File: config.mk
export PLATFORM = asap7
export DESIGN_NAME = hc595_shift_ctrl
export DESIGN_NICKNAME = d
export VERILOG_FILES = /design/src/rtl/hc595_shift_ctrl.sv
export SDC_FILE = /design/constraint.sdc
export NUM_CORES = 1
export LEC_CHECK = 0
export BUFFER_PORTS_ARGS = -buffer_cell BUFx2_ASAP7_75t_R
export CORE_ASPECT_RATIO = 1.4
export CORE_MARGIN = 0.75
export CORE_UTILIZATION = 50
export CORNER = WC
export DETAILED_ROUTE_END_ITERATION = 10
export GPL_TIMING_DRIVEN = 0
export MAX_ROUTING_LAYER = M5
export PLACE_DENSITY = 0.8
export SLEW_MARGIN = 20
export SYNTH_ARGS = -nofsm -noshare
export SYNTH_HDL_FRONTEND = slang
export SYNTH_SLANG_ARGS = --single-unit
File: constraint.sdc
# times in ps, capacitances in fF
create_clock -name sys_clk -period 470 [get_ports sys_clk]
set_input_delay 94 -clock sys_clk [delete_from_list [all_inputs] [get_ports sys_clk]]
set_output_delay 94 -clock sys_clk [all_outputs]
set_load 1 [all_outputs]
File: src/rtl/hc595_shift_ctrl.sv
// Serialises one {segment, select} word into two chained 74HC595s, MSB first,
// then pulses the storage clock and reports completion with a one-cycle done.
module hc595_shift_ctrl #(
    parameter int CLK_DIV = 2,
    parameter int SEG_W   = 8,
    parameter int SEL_W   = 6
) (
    input  logic             sys_clk,
    input  logic             sys_rst,
    input  logic [SEG_W-1:0] in_seg,
    input  logic [SEL_W-1:0] in_sel,
    input  logic             in_valid,
    output logic             in_ready,
    input  logic             disp_en,
    output logic             done,
    output logic             ds,
    output logic             shcp,
    output logic             stcp,
    output logic             oe
);

    localparam int WORD_W = SEG_W + SEL_W;
    localparam int DIV_W  = $clog2(CLK_DIV) + 1;
    localparam logic [DIV_W-1:0] DIV_END  = DIV_W'(CLK_DIV);
    localparam logic [3:0]       LAST_BIT = 4'(WORD_W - 1);

    typedef enum logic [1:0] {IDLE, SHIFT, LATCH} state_t;

    state_t            state;
    logic [WORD_W-1:0] word;
    logic [3:0]        bit_cnt;
    logic [DIV_W-1:0]  div_cnt;
    logic              loaded;

    always_ff @(posedge sys_clk or posedge sys_rst) begin
        if (sys_rst) begin
            state    <= IDLE;
            word     <= '0;
            bit_cnt  <= '0;
            div_cnt  <= '0;
            loaded   <= 1'b0;
            in_ready <= 1'b1;
            done     <= 1'b0;
            ds       <= 1'b0;
            shcp     <= 1'b0;
            stcp     <= 1'b0;
            oe       <= 1'b1;
        end else begin
            done <= 1'b0;
            // NOTE: non-blocking, so oe follows the loaded value from the previous cycle.
            oe   <= ~(disp_en & loaded);
            case (state)
                IDLE: begin
                    if (in_valid && in_ready) begin
                        word     <= {in_seg, in_sel};
                        ds       <= in_seg[SEG_W-1];
                        shcp     <= 1'b0;
                        bit_cnt  <= '0;
                        div_cnt  <= '0;
                        in_ready <= 1'b0;
                        state    <= SHIFT;
                    end
                end
                SHIFT: begin
                    // div_cnt starts at 0 on accept, so bit 13 gets one extra low cycle.
                    if (div_cnt == DIV_END) begin
                        div_cnt <= DIV_W'(1);
                        if (!shcp) begin
                            shcp <= 1'b1;
                        end else begin
                            shcp <= 1'b0;
                            if (bit_cnt == LAST_BIT) begin
                                stcp  <= 1'b1;
                                state <= LATCH;
                            end else begin
                                bit_cnt <= bit_cnt + 4'd1;
                                ds      <= word[WORD_W-2];
                                word    <= word << 1;
                            end
                        end
                    end else begin
                        div_cnt <= div_cnt + DIV_W'(1);
                    end
                end
                LATCH: begin
                    if (div_cnt == DIV_END) begin
                        stcp     <= 1'b0;
                        loaded   <= 1'b1;
                        done     <= 1'b1;
                        in_ready <= 1'b1;
                        state    <= IDLE;
                    end else begin
                        div_cnt <= div_cnt + DIV_W'(1);
                    end
                end
                default: state <= IDLE;
            endcase
        end
    end

endmodule

==> implementation parameters, run 1 <==
Parameter                              Value

Status
  Run status ... complete, no violations

Finish
  Antenna cell count ... 0
  Layout Nets ... 240
  Share of final-layout standard cells stronger than drive strength 1 ... 29.86%
  Utilization after layout ... 63.62%
  Area grow syn2layout ... 21.85%

Detailed routing
  Post-route DRC ... 0
  Antenna-violating nets left ... 0
  Initial drt markers ... 21
  Post-detailed-routing wire length ... 399 um
  Routed vias ... 1641
  Wire length per cell ... 1.430 um
  Via density per instance ... 5.882
  Drt first pass iters ... 3

Place
  Total of buffers placed on input and output ports ... 23
  Detailed-placement wirelength estimate ... 294.4 um
  Placer congestion estimate ... 0.4773

Synthesis
  Post-synth top cells ... 29 x INVx1_ASAP7_75t_R, 28 x DFFASRHQNx1_ASAP7_75t_R, 15 x AND3x1_ASAP7_75t_R
  Sequential cell area fraction in the yosys report ... 44.94%
  Top cell type's share of synthesized area ... 44.94%
  Mean instance size in the synthesized netlist ... 0.1423 um2
  Most frequently used flop master after synthesis ... DFFASRHQNx1_ASAP7_75t_R
  Largest cells by area after synthesis ... DFFASRHQNx1_ASAP7_75t_R 45%, AOI22x1_ASAP7_75t_R 8.0%, AO22x1_ASAP7_75t_R 7.2%
  Total standard cell area after synthesis ... 23.62 um2
  Gate count of the mapped netlist ... 166
  Synth async-reset ratio ... 100.0%
  Most used standard cell by instance count after synthesis ... INVx1_ASAP7_75t_R
  Unique cell type count in the Yosys netlist ... 29
  Count of warnings emitted by yosys ... 1
  Biggest area consumer among synthesized cells ... DFFASRHQNx1_ASAP7_75t_R
  Yosys reg bits ... 28

Floorplan
  Core area ... 45.24 um2
  Rows ... 29
  Die outline height ... 9.631 um
  Starting utilization of the core area ... 52.21%
  Ports placed on the boundary ... 24
  Total Die Area ... 70.38 um2
  Floorplan die width ... 7.308 um

CTS
  Clock root buffer ... BUFx2_ASAP7_75t_R
  Cells resized by post-CTS repair ... 0
  Hold_buf cts ... 0
  Setup Fix Bufs, Post-CTS ... 0
  Maximum count of clock buffers along a single path ... 2
  Clock buffer count from CTS ... 3
  H-Tree Level Count ... 1
  Clock transition at the register clock pins on the worst setup and hold paths after CTS ... 72 ps
  TritonCTS clock tree ... built
  Clock Sinks ... 28
  Clock latency reported for the late side of the worst-skew pair ... 78 ps

Worst hold path
  Kind of path behind the tightest hold check ... in2reg
  Startpoint of the lowest-slack hold path ... disp_en
  Hold path cells ... 2
  End of the worst hold path ... oe

Setup path
  Worst endpoint data arrival time ... 476 ps
  R2r worst-path depth ... 6
  Source of the worst register-to-register timing path ... div_cnt[1]
  Crit path largest cell delay ... 127 ps
  Crit Path Category ... reg2reg
  Critical path data required time ... 518 ps
  Worst Path Buf+Inv ... 3
  Cell with the most instances on the worst path ... BUFx6f_ASAP7_75t_R
  Critical path startpoint category ... flop
  Kind of capture point of the worst setup path ... flop
  Cell type of the slowest stage on the worst timing path ... DFFASRHQNx1_ASAP7_75t_R
  Reg2reg setup slack ... 43 ps
  Max FO, Critical Path ... 10
  Cell-by-cell trace of the critical path ... INVx1 > AND4x1 > BUFx6f > OAI22x1 > BUFx6f > AOI22x1
  Capturing point of the worst reg2reg path ... word[9]
  Crit path max-delay family ... buffers and inverters

Timing
  Unrepaired setup endpoints after global routing ... no
  Max-slew violations ... 0
  Number of endpoints failing setup at the final stage ... 0
  Post-route clock period utilization ... 90.91%
  Final critical delay including setup and external delays ... 427.3 ps
  Number of hold violations in the final report ... 0
  Max Clock Freq ... 2.340 GHz
  Setup clock skew after layout ... 8.362 ps
  Slew @ Worst Pin ... 126.5 ps
  Relative max-transition margin ... 60.47%
  Setup TNS ... 0 ps

Pwr
  Leakage component of the power ... 0.2831 uW
  Power density of the placed cells ... 8044 mW/mm2
  Worst IR drop on VDD ... 4.759 mV
  Power consumption ... 231.5 uW

GRT
  Via count of the first global-routing pass ... 1523
  First-pass GRT wire length ... 664 um
  Largest net degree at the start of global routing ... 17
  Overflow left after global routing ... 0
  Overall routing resource usage ... 9.814%

Run
  Number of max-capacitance violations reported ... 0
-- state kept, by name, summed over array words and instances (netlist names), 2 cells and up --
register,flops
state,2
word,13
div_cnt,2
bit_cnt,4
-- area by class of cell --
| class | count | area, um2 |
|---|---|---|
| tap | 58 | 1.691 |
| inverter | 32 | 1.458 |
| sequential | 28 | 10.61 |
| tie | 28 | 1.225 |
| buffer | 16 | 1.560 |
| multi-input combinational | 89 | 9.958 |
| fill | 259 | 16.46 |
| timing repair buffer | 24 | 1.881 |
| clock buffer | 4 | 0.3937 |
-- worst register-to-register path, stage delays in order (launching register included) --
cell	delay, ps
DFFASRHQNx1_ASAP7_75t_R	127
INVx1_ASAP7_75t_R	48
AND4x1_ASAP7_75t_R	58
BUFx6f_ASAP7_75t_R	34
OAI22x1_ASAP7_75t_R	48
BUFx6f_ASAP7_75t_R	58
AOI22x1_ASAP7_75t_R	26
-- layer usage --
metal	up-vias	wire, um	global-route usage (%)
M5	0	13	2.464
M6	0	0	-
M3	67	213	15.88
M2	909	152	17.04
M1	647	-	-
M7	-	0	-
M4	18	20	1.234
-- logic make-up (layout without fill, tap and decap cells) --
group | Yosys count | count (layout) | share of synthesized area, %
and+or+nand+nor | 39 | 39 | 15.06
AOI/OAI and AO/OA | 49 | 49 | 26.42
buffers and inverters | 48 | 76 | 12.72
xor gates and xnor gates | 1 | 1 | 0.6790
DFF | 28 | 28 | 44.94
other | 1 | 28 | 0.1852
-- worst max-delay path by stage --
stage          cells past startpoint  slack (ps)        to        from
2_1_floorplan                      6          86        ds  div_cnt[1]
5_1_grt                            6          26  word[11]  div_cnt[1]
3_5_place_dp                       6          57  word[11]  div_cnt[1]
4_1_cts                            6          45  word[11]  div_cnt[1]
3_3_place_gp                       6          57   word[1]  div_cnt[1]
6_report                           6          43   word[9]  div_cnt[1]
-- power breakdown --
part	switching [uW]	total, uW	internal [uW]
logic	52.7	109	56.3
clock network	16.4	27.2	10.8
registers	16.3	95.2	78.8
total	85.3	232	146
-- cell usage in the layout, fill, tap and decap left out, drive strengths merged --
cell type  synthesis  layout
AND2               4       4
AND3              15      15
AND4               2       2
AND5               1       1
AO21               6       6
AO22              13      13
AO32               4       4
AOI22             13      13
BUF               16      44
DFFASRHQN         28      28
INV               32      32
NAND2              6       6
NOR2               2       2
OA21               4       4
OA211              2       2
OA31               1       1
OAI21              3       3
OAI22              3       3
OR2                4       4
OR3                4       4
OR4                1       1
TIEHI              1      28
XNOR2              1       1
-- per-stage QoR --
| step | hold WS (ps) | cell area [um2] | std cells | setup slack, ps |
|---|---|---|---|---|
| after detailed placement | 80.88 | 28.39 | 275 | 57.43 |
| after global placement | 80.75 | 28.17 | 274 | 57.48 |
| after CTS | 9.089 | 28.78 | 279 | 44.95 |
| final | 8.854 | 28.78 | 279 | 42.74 |
| after global routing | 5.830 | 28.78 | 279 | 25.58 |
| after floorplan | 77.96 | 24.80 | 193 | 85.97 |
Note: power is estimated with default switching activity, not from simulation.
==> run 2, diff against run 1 <==
==> constraint.sdc (replaced) <==
# times in ps, capacitances in fF
create_clock -name sys_clk -period 410 [get_ports sys_clk]
set_input_delay 82 -clock sys_clk [delete_from_list [all_inputs] [get_ports sys_clk]]
set_output_delay 82 -clock sys_clk [all_outputs]
set_load 1 [all_outputs]
==> implementation parameters, run 2 (synthesis results as in run 1) <==
Parameter                              Value

Place
  Detailed-placement wirelength estimate ... 294.4 um (unchanged)
  Post-Place Cells ... 275 (unchanged)
  Post-Place Cell Area ... 28.39 um2 (unchanged)
  Placer congestion estimate ... 0.4773 (unchanged)
  Total of buffers placed on input and output ports ... 23 (unchanged)

CTS
  Clock latency reported for the late side of the worst-skew pair ... 77 ps (about the same)
  Cells resized by post-CTS repair ... 0 (unchanged)
  Maximum count of clock buffers along a single path ... 2 (unchanged)
  TritonCTS clock tree ... built
  Clock Sinks ... 28 (unchanged)
  Clock transition at the register clock pins on the worst setup and hold paths after CTS ... 73 ps (+2 ps)
  Clock buffer count from CTS ... 3 (unchanged)
  Clock root buffer ... BUFx2_ASAP7_75t_R
  H-Tree Level Count ... 1 (unchanged)

Timing
  Max Clock Freq ... 2.577 GHz (+10%)
  Number of endpoints failing setup at the final stage ... 0 (unchanged)
  Final critical delay including setup and external delays ... 388.0 ps (-39.28 ps)
  Number of hold violations in the final report ... 0 (unchanged)
  Setup TNS ... 0 ps (unchanged)
  Setup clock skew after layout ... 8.886 ps (+0.5235 ps)
  Relative max-transition margin ... 70.62% (+10 points)
  Max-slew violations ... 0 (unchanged)
  Post-route clock period utilization ... 94.63% (+3.7 points)
  Slew @ Worst Pin ... 94.02 ps (-32.48 ps)
  Unrepaired setup endpoints after global routing ... no

Pwr
  Power density of the placed cells ... 9209 mW/mm2 (+14%)
  Power consumption ... 267.7 uW (+16%)
  Leakage component of the power ... 0.2877 uW (+1.6%)
  Worst IR drop on VDD ... 5.494 mV (+15%)

Worst hold path
  Kind of path behind the tightest hold check ... in2async

Setup path
  Critical path startpoint category ... flop
  Source of the worst register-to-register timing path ... state[0]
  Reg2reg setup slack ... 22 ps (-21 ps)
  Worst endpoint data arrival time ... 436 ps (-39 ps)
  Critical path data required time ... 458 ps (-60 ps)
  Startpoint of the most critical setup path ... state[0]
  Timing endpoint of the critical path ... word[9]
  Capturing point of the worst reg2reg path ... word[9]
  Max FO, Critical Path ... 10 (unchanged)
  Kind of capture point of the worst setup path ... flop
  R2r worst-path depth ... 7 (+1)
  Crit Path Category ... reg2reg

GRT
  Overall routing resource usage ... 9.912% (+0.099 points)
  Overflow left after global routing ... 0 (unchanged)
  Largest net degree at the start of global routing ... 17 (unchanged)
  First-pass GRT wire length ... 669 um (+0.75%)
  Via count of the first global-routing pass ... 1545 (+1.4%)

Finish
  Most frequent cells in the layout ... 37 x BUFx2_ASAP7_75t_R, 28 x INVx1_ASAP7_75t_R, 28 x DFFASRHQNx1_ASAP7_75t_R, 28 x TIEHIx1_ASAP7_75t_R, 15 x AND3x1_ASAP7_75t_R
  Largest register FFs ... 13 (unchanged)
  Area grow syn2layout ... 23.08%
  Most common cell after layout, fill and taps aside ... BUFx2_ASAP7_75t_R
  Utilization after layout ... 64.26% (+0.64 points)
  Post-route cell area ... 29.07 um2 (+1.0%)
  Share of final-layout standard cells stronger than drive strength 1 ... 31.11% (+1.2 points)
  Layout Nets ... 244 (+1.7%)
  Reg with most FFs ... word
  Antenna cell count ... 0 (unchanged)
  Largest regs ... word (13), bit_cnt (4)
  Final Non-Filler Cells ... 283 (+1.4%)

Detailed routing
  Routed vias ... 1691 (+3.0%)
  Antenna-violating nets left ... 0 (unchanged)
  Initial drt markers ... 39 (+86%)
  Drt first pass iters ... 2 (-1)
  M3 wire length ... 211 um (-0.94%)
  Wire length per cell ... 1.417 um (-0.92%)
  Post-route DRC ... 0 (unchanged)
  Post-detailed-routing wire length ... 401 um (+0.50%)
  M4 wire length ... 22 um (+10%)
  Total routed wire length on the M2 layer ... 154 um (+1.3%)
  Via density per instance ... 5.975 (+1.6%)

Run
  Number of max-capacitance violations reported ... 0 (unchanged)

Floorplan
  Core area ... 45.24 um2 (unchanged)
  Total Die Area ... 70.38 um2 (unchanged)
  Die outline height ... 9.631 um (unchanged)
  Floorplan die width ... 7.308 um (unchanged)
  Rows ... 29 (unchanged)
  Ports placed on the boundary ... 24 (unchanged)
  Starting utilization of the core area ... 52.21% (unchanged)

Status
  Run status ... complete, no violations
-- run 2: cell types whose count changed in the layout (fill, tap and decap cells not counted), sizes merged --
| cell | change |
|---|---|
| BUF | +4 |
-- run 2: how the worst min path moves through the flow --
stage / start / endpoint / slack (ps)
3_3_place_gp: loaded / loaded / 81
2_1_floorplan: disp_en / oe / 71
6_report: sys_rst / word[7] / 8
5_1_grt: sys_rst / div_cnt[0] / 6
3_5_place_dp: loaded / loaded / 81
4_1_cts: sys_rst / loaded / 8
-- run 2: stage by stage --
step	hold slack, ps	setup slack [ps]
2_1_floorplan	71.45	25.97
3_3_place_gp	80.75	-2.516
3_5_place_dp	80.88	-2.566
4_1_cts	8.286	23.79
5_1_grt	6.254	8.302
6_report	7.979	22.02
-- run 2: what timing repair did --
action | 4_1_cts | 5_1_grt
hold endpoints to repair | 1 | 0
setup endpoints to repair | 13 | 0
setup buffers | 3 | 0
hold buffers | 1 | 0
-- run 2: area by class of cell --
class	instances	area [um2]
Buffer	16	1.560
Multi-Input combinational cell	89	9.958
Clock buffer	4	0.3937
Fill cell	257	16.17
Tie cell	28	1.225
Inverter	32	1.458
Sequential cell	28	10.61
Tap cell	58	1.691
Timing Repair Buffer	28	2.172
-- run 2: critical path: stages, from the launching register on --
cell and delay, ps:
DFFASRHQNx1_ASAP7_75t_R 106, BUFx6f_ASAP7_75t_R 40, INVx2_ASAP7_75t_R 14, BUFx3_ASAP7_75t_R 40, NAND2x2_ASAP7_75t_R 32, BUFx2_ASAP7_75t_R 53, AO22x1_ASAP7_75t_R 48, AOI22x1_ASAP7_75t_R 23
-- run 2: metal layers --
metal | track usage (%) | part of all wire (%) | up-vias
M5 | 2.464 | 3.2 | 0
M6 | - | 0 | 0
M4 | 1.234 | 5.5 | 18
M7 | - | 0 | -
M1 | - | - | 655
M3 | 16.21 | 53 | 69
M2 | 17.04 | 38 | 949
-- run 2: power breakdown --
part	total (uW)	internal, uW	switching, uW
Sequential	108	90.4	18.1
Combinational	128	66.2	62.0
Clock	30.9	12.4	18.5
==> run 3, diff against run 2 <==
--- a/config.mk
+++ b/config.mk
@@ -5,7 +5,7 @@
 export SDC_FILE = /design/constraint.sdc
 export NUM_CORES = 1
 export LEC_CHECK = 0
-export BUFFER_PORTS_ARGS = -buffer_cell BUFx2_ASAP7_75t_R
+export BUFFER_PORTS_ARGS = -buffer_cell BUFx3_ASAP7_75t_R
 export CORE_ASPECT_RATIO = 1.4
 export CORE_MARGIN = 0.75
 export CORE_UTILIZATION = 50
==> implementation parameters, run 3 (synthesis results as in run 1) <==
Parameter                              Value

CTS
  TritonCTS clock tree ... built
  Clock transition at the register clock pins on the worst setup and hold paths after CTS ... 66 ps (-7 ps)
  Cells resized by post-CTS repair ... 0 (unchanged)
  Maximum count of clock buffers along a single path ... 2 (unchanged)
  Clock Sinks ... 28 (unchanged)
  Clock latency reported for the late side of the worst-skew pair ... 75 ps (-3 ps)
  Clock root buffer ... BUFx2_ASAP7_75t_R
  H-Tree Level Count ... 1 (unchanged)
  Clock buffer count from CTS ... 3 (unchanged)

Finish
  Layout Nets ... 245 (+0.41%)
  Largest regs ... word (13), bit_cnt (4)
  Most frequent cells in the layout ... 28 x INVx1_ASAP7_75t_R, 28 x DFFASRHQNx1_ASAP7_75t_R, 28 x TIEHIx1_ASAP7_75t_R, 27 x BUFx3_ASAP7_75t_R
  Share of final-layout standard cells stronger than drive strength 1 ... 31.11% (unchanged)
  Post-route cell area ... 29.31 um2 (+0.80%)
  Largest register FFs ... 13 (unchanged)
  Antenna cell count ... 0 (unchanged)
  Reg with most FFs ... word
  Area grow syn2layout ... 24.07%
  Filler cell count ... 267 (+3.9%)

Timing
  Max Clock Freq ... 2.529 GHz (-1.9%)
  Number of hold violations in the final report ... 0 (unchanged)
  Max-slew violations ... 0 (unchanged)
  Number of endpoints failing setup at the final stage ... 0 (unchanged)
  Post-route clock period utilization ... 96.44% (+1.8 points)
  Relative max-transition margin ... 69.63% (-0.98 points)
  Final critical delay including setup and external delays ... 395.4 ps (+7.417 ps)
  Worst hold-check slack ... 8.137 ps (+0.1584 ps)
  Setup TNS ... 0 ps (unchanged)
  Setup clock skew after layout ... 8.304 ps (-0.5817 ps)
  Slew @ Worst Pin ... 97.17 ps (+3.151 ps)
  Least setup slack across all paths after layout ... 14.60 ps (-7.417 ps)
  Unrepaired setup endpoints after global routing ... no

Run
  Number of max-capacitance violations reported ... 0 (unchanged)

Setup path
  Crit Path Category ... reg2reg
  Worst endpoint data arrival time ... 439 ps (+3 ps)
  Crit path largest cell delay ... 110 ps (+4 ps)
  Cell type of the slowest stage on the worst timing path ... DFFASRHQNx1_ASAP7_75t_R
  Cell-by-cell trace of the critical path ... INVx1 > AND4x1 > BUFx6f > OAI22x1 > BUFx6f > AOI22x1
  Cell with the most instances on the worst path ... BUFx6f_ASAP7_75t_R
  Critical path startpoint category ... flop
  Kind of capture point of the worst setup path ... flop
  Critical path data required time ... 454 ps (-5 ps)
  Max FO, Critical Path ... 10 (unchanged)

Detailed routing
  Antenna-violating nets left ... 0 (unchanged)
  Post-detailed-routing wire length ... 401 um (unchanged)
  Initial drt markers ... 20 (-49%)
  Post-route DRC ... 0 (unchanged)
  Drt first pass iters ... 2 (unchanged)
  Via density per instance ... 5.820 (-2.6%)
  Routed vias ... 1647 (-2.6%)
  Total routed wire length on the M2 layer ... 139 um (-9.7%)
  M4 wire length ... 29 um (+32%)
  M3 wire length ... 213 um (+0.95%)
  Highest Signal Layer ... M5
  Wire length per cell ... 1.417 um (unchanged)

Place
  Placer congestion estimate ... 0.4842 (+1.4%)
  Pre-CTS worst setup slack ... -5.841 ps (-3.275 ps)
  Post-Place Cell Area ... 28.72 um2 (+1.2%)
  Detailed-placement wirelength estimate ... 298.8 um (+1.5%)
  Total of buffers placed on input and output ports ... 23 (unchanged)

Floorplan
  Core area ... 45.24 um2 (unchanged)
  Die outline height ... 9.631 um (unchanged)
  Ports placed on the boundary ... 24 (unchanged)
  Rows ... 29 (unchanged)
  Starting utilization of the core area ... 52.21% (unchanged)
  Total Die Area ... 70.38 um2 (unchanged)
  Floorplan die width ... 7.308 um (unchanged)

Status
  Run status ... complete, no violations

Worst hold path
  Kind of path behind the tightest hold check ... in2async

Pwr
  Power density of the placed cells ... 8948 mW/mm2 (-2.8%)
  Leakage component of the power ... 0.2987 uW (+3.8%)
  Worst IR drop on VDD ... 4.354 mV (-21%)

GRT
  Via count of the first global-routing pass ... 1585 (+2.6%)
  Overflow left after global routing ... 0 (unchanged)
  Largest net degree at the start of global routing ... 17 (unchanged)
  Overall routing resource usage ... 10.04% (+0.12 points)
  First-pass GRT wire length ... 687 um (+2.7%)
run 3: cell count changes in the layout (fill, tap and decap cells not counted):
| cell | delta |
|---|---|
| BUFx2_ASAP7_75t_R | -22 |
| BUFx3_ASAP7_75t_R | +23 |
| BUFx8_ASAP7_75t_R | -1 |
run 3: final cells by class:
| class | instances | area [um2] | share of cell area, % |
|---|---|---|---|
| plain buffers | 16 | 1.560 | 5.323 |
| clock buffers | 3 | 0.2187 | 0.7463 |
| inverters | 32 | 1.458 | 4.975 |
| multi-input cells | 89 | 9.958 | 33.98 |
| flip-flops and latches | 28 | 10.61 | 36.22 |
| well taps | 58 | 1.691 | 5.771 |
| tie cells | 28 | 1.225 | 4.179 |
| repair buffers | 29 | 2.581 | 8.806 |
run 3: per-layer routing:
| layer | up-vias | global-route usage, % |
|---|---|---|
| M1 | 656 | - |
| M2 | 879 | 16.97 |
| M3 | 94 | 16.49 |
| M4 | 18 | 1.234 |
| M5 | 0 | 2.716 |
| M6 | 0 | - |
| M7 | - | - |
run 3: repair_timing:
action,CTS,global route
pin swaps,1,1
endpoints found under the hold margin,1,0
setup buffers,1,3
setup endpoints to repair,13,13
hold buffers,1,0
run 3: worst max-delay path: cells and delay by family, from the launching register on:
family,cells,cell delay (ps)
AO/OA/AOI/OAI,2,64
buffers and inverters,3,128
flip-flops,1,110
AND/OR/NAND/NOR,1,57
run 3: where the power goes:
group | leakage [uW] | internal, uW | switching [uW]
Clock | 0.00283 | 5.97 | 16.9
Combinational | 0.227 | 68.4 | 62.3
Sequential | 0.0686 | 90.4 | 18.0
run 3: metrics by stage:
step	utilization, %	total power, uW	cells
after floorplan	-	217.3	193
after global placement	63.00	235.9	274
after detailed placement	63.49	237.9	275
after CTS	64.29	261.7	280
after global routing	64.78	274.0	283
final	64.78	262.2	283
run 3: final timing paths:
kind,depth (start not counted),start,slack (ps),to
min,2,sys_rst,8,stcp
max reg2reg,6,div_cnt[1],15,word[9]
min in group sys_clk,3,disp_en,23,oe
max,6,div_cnt[1],15,word[9]
max in group asynchronous,3,sys_rst,303,word[12]
min reg2reg,1,loaded,79,loaded
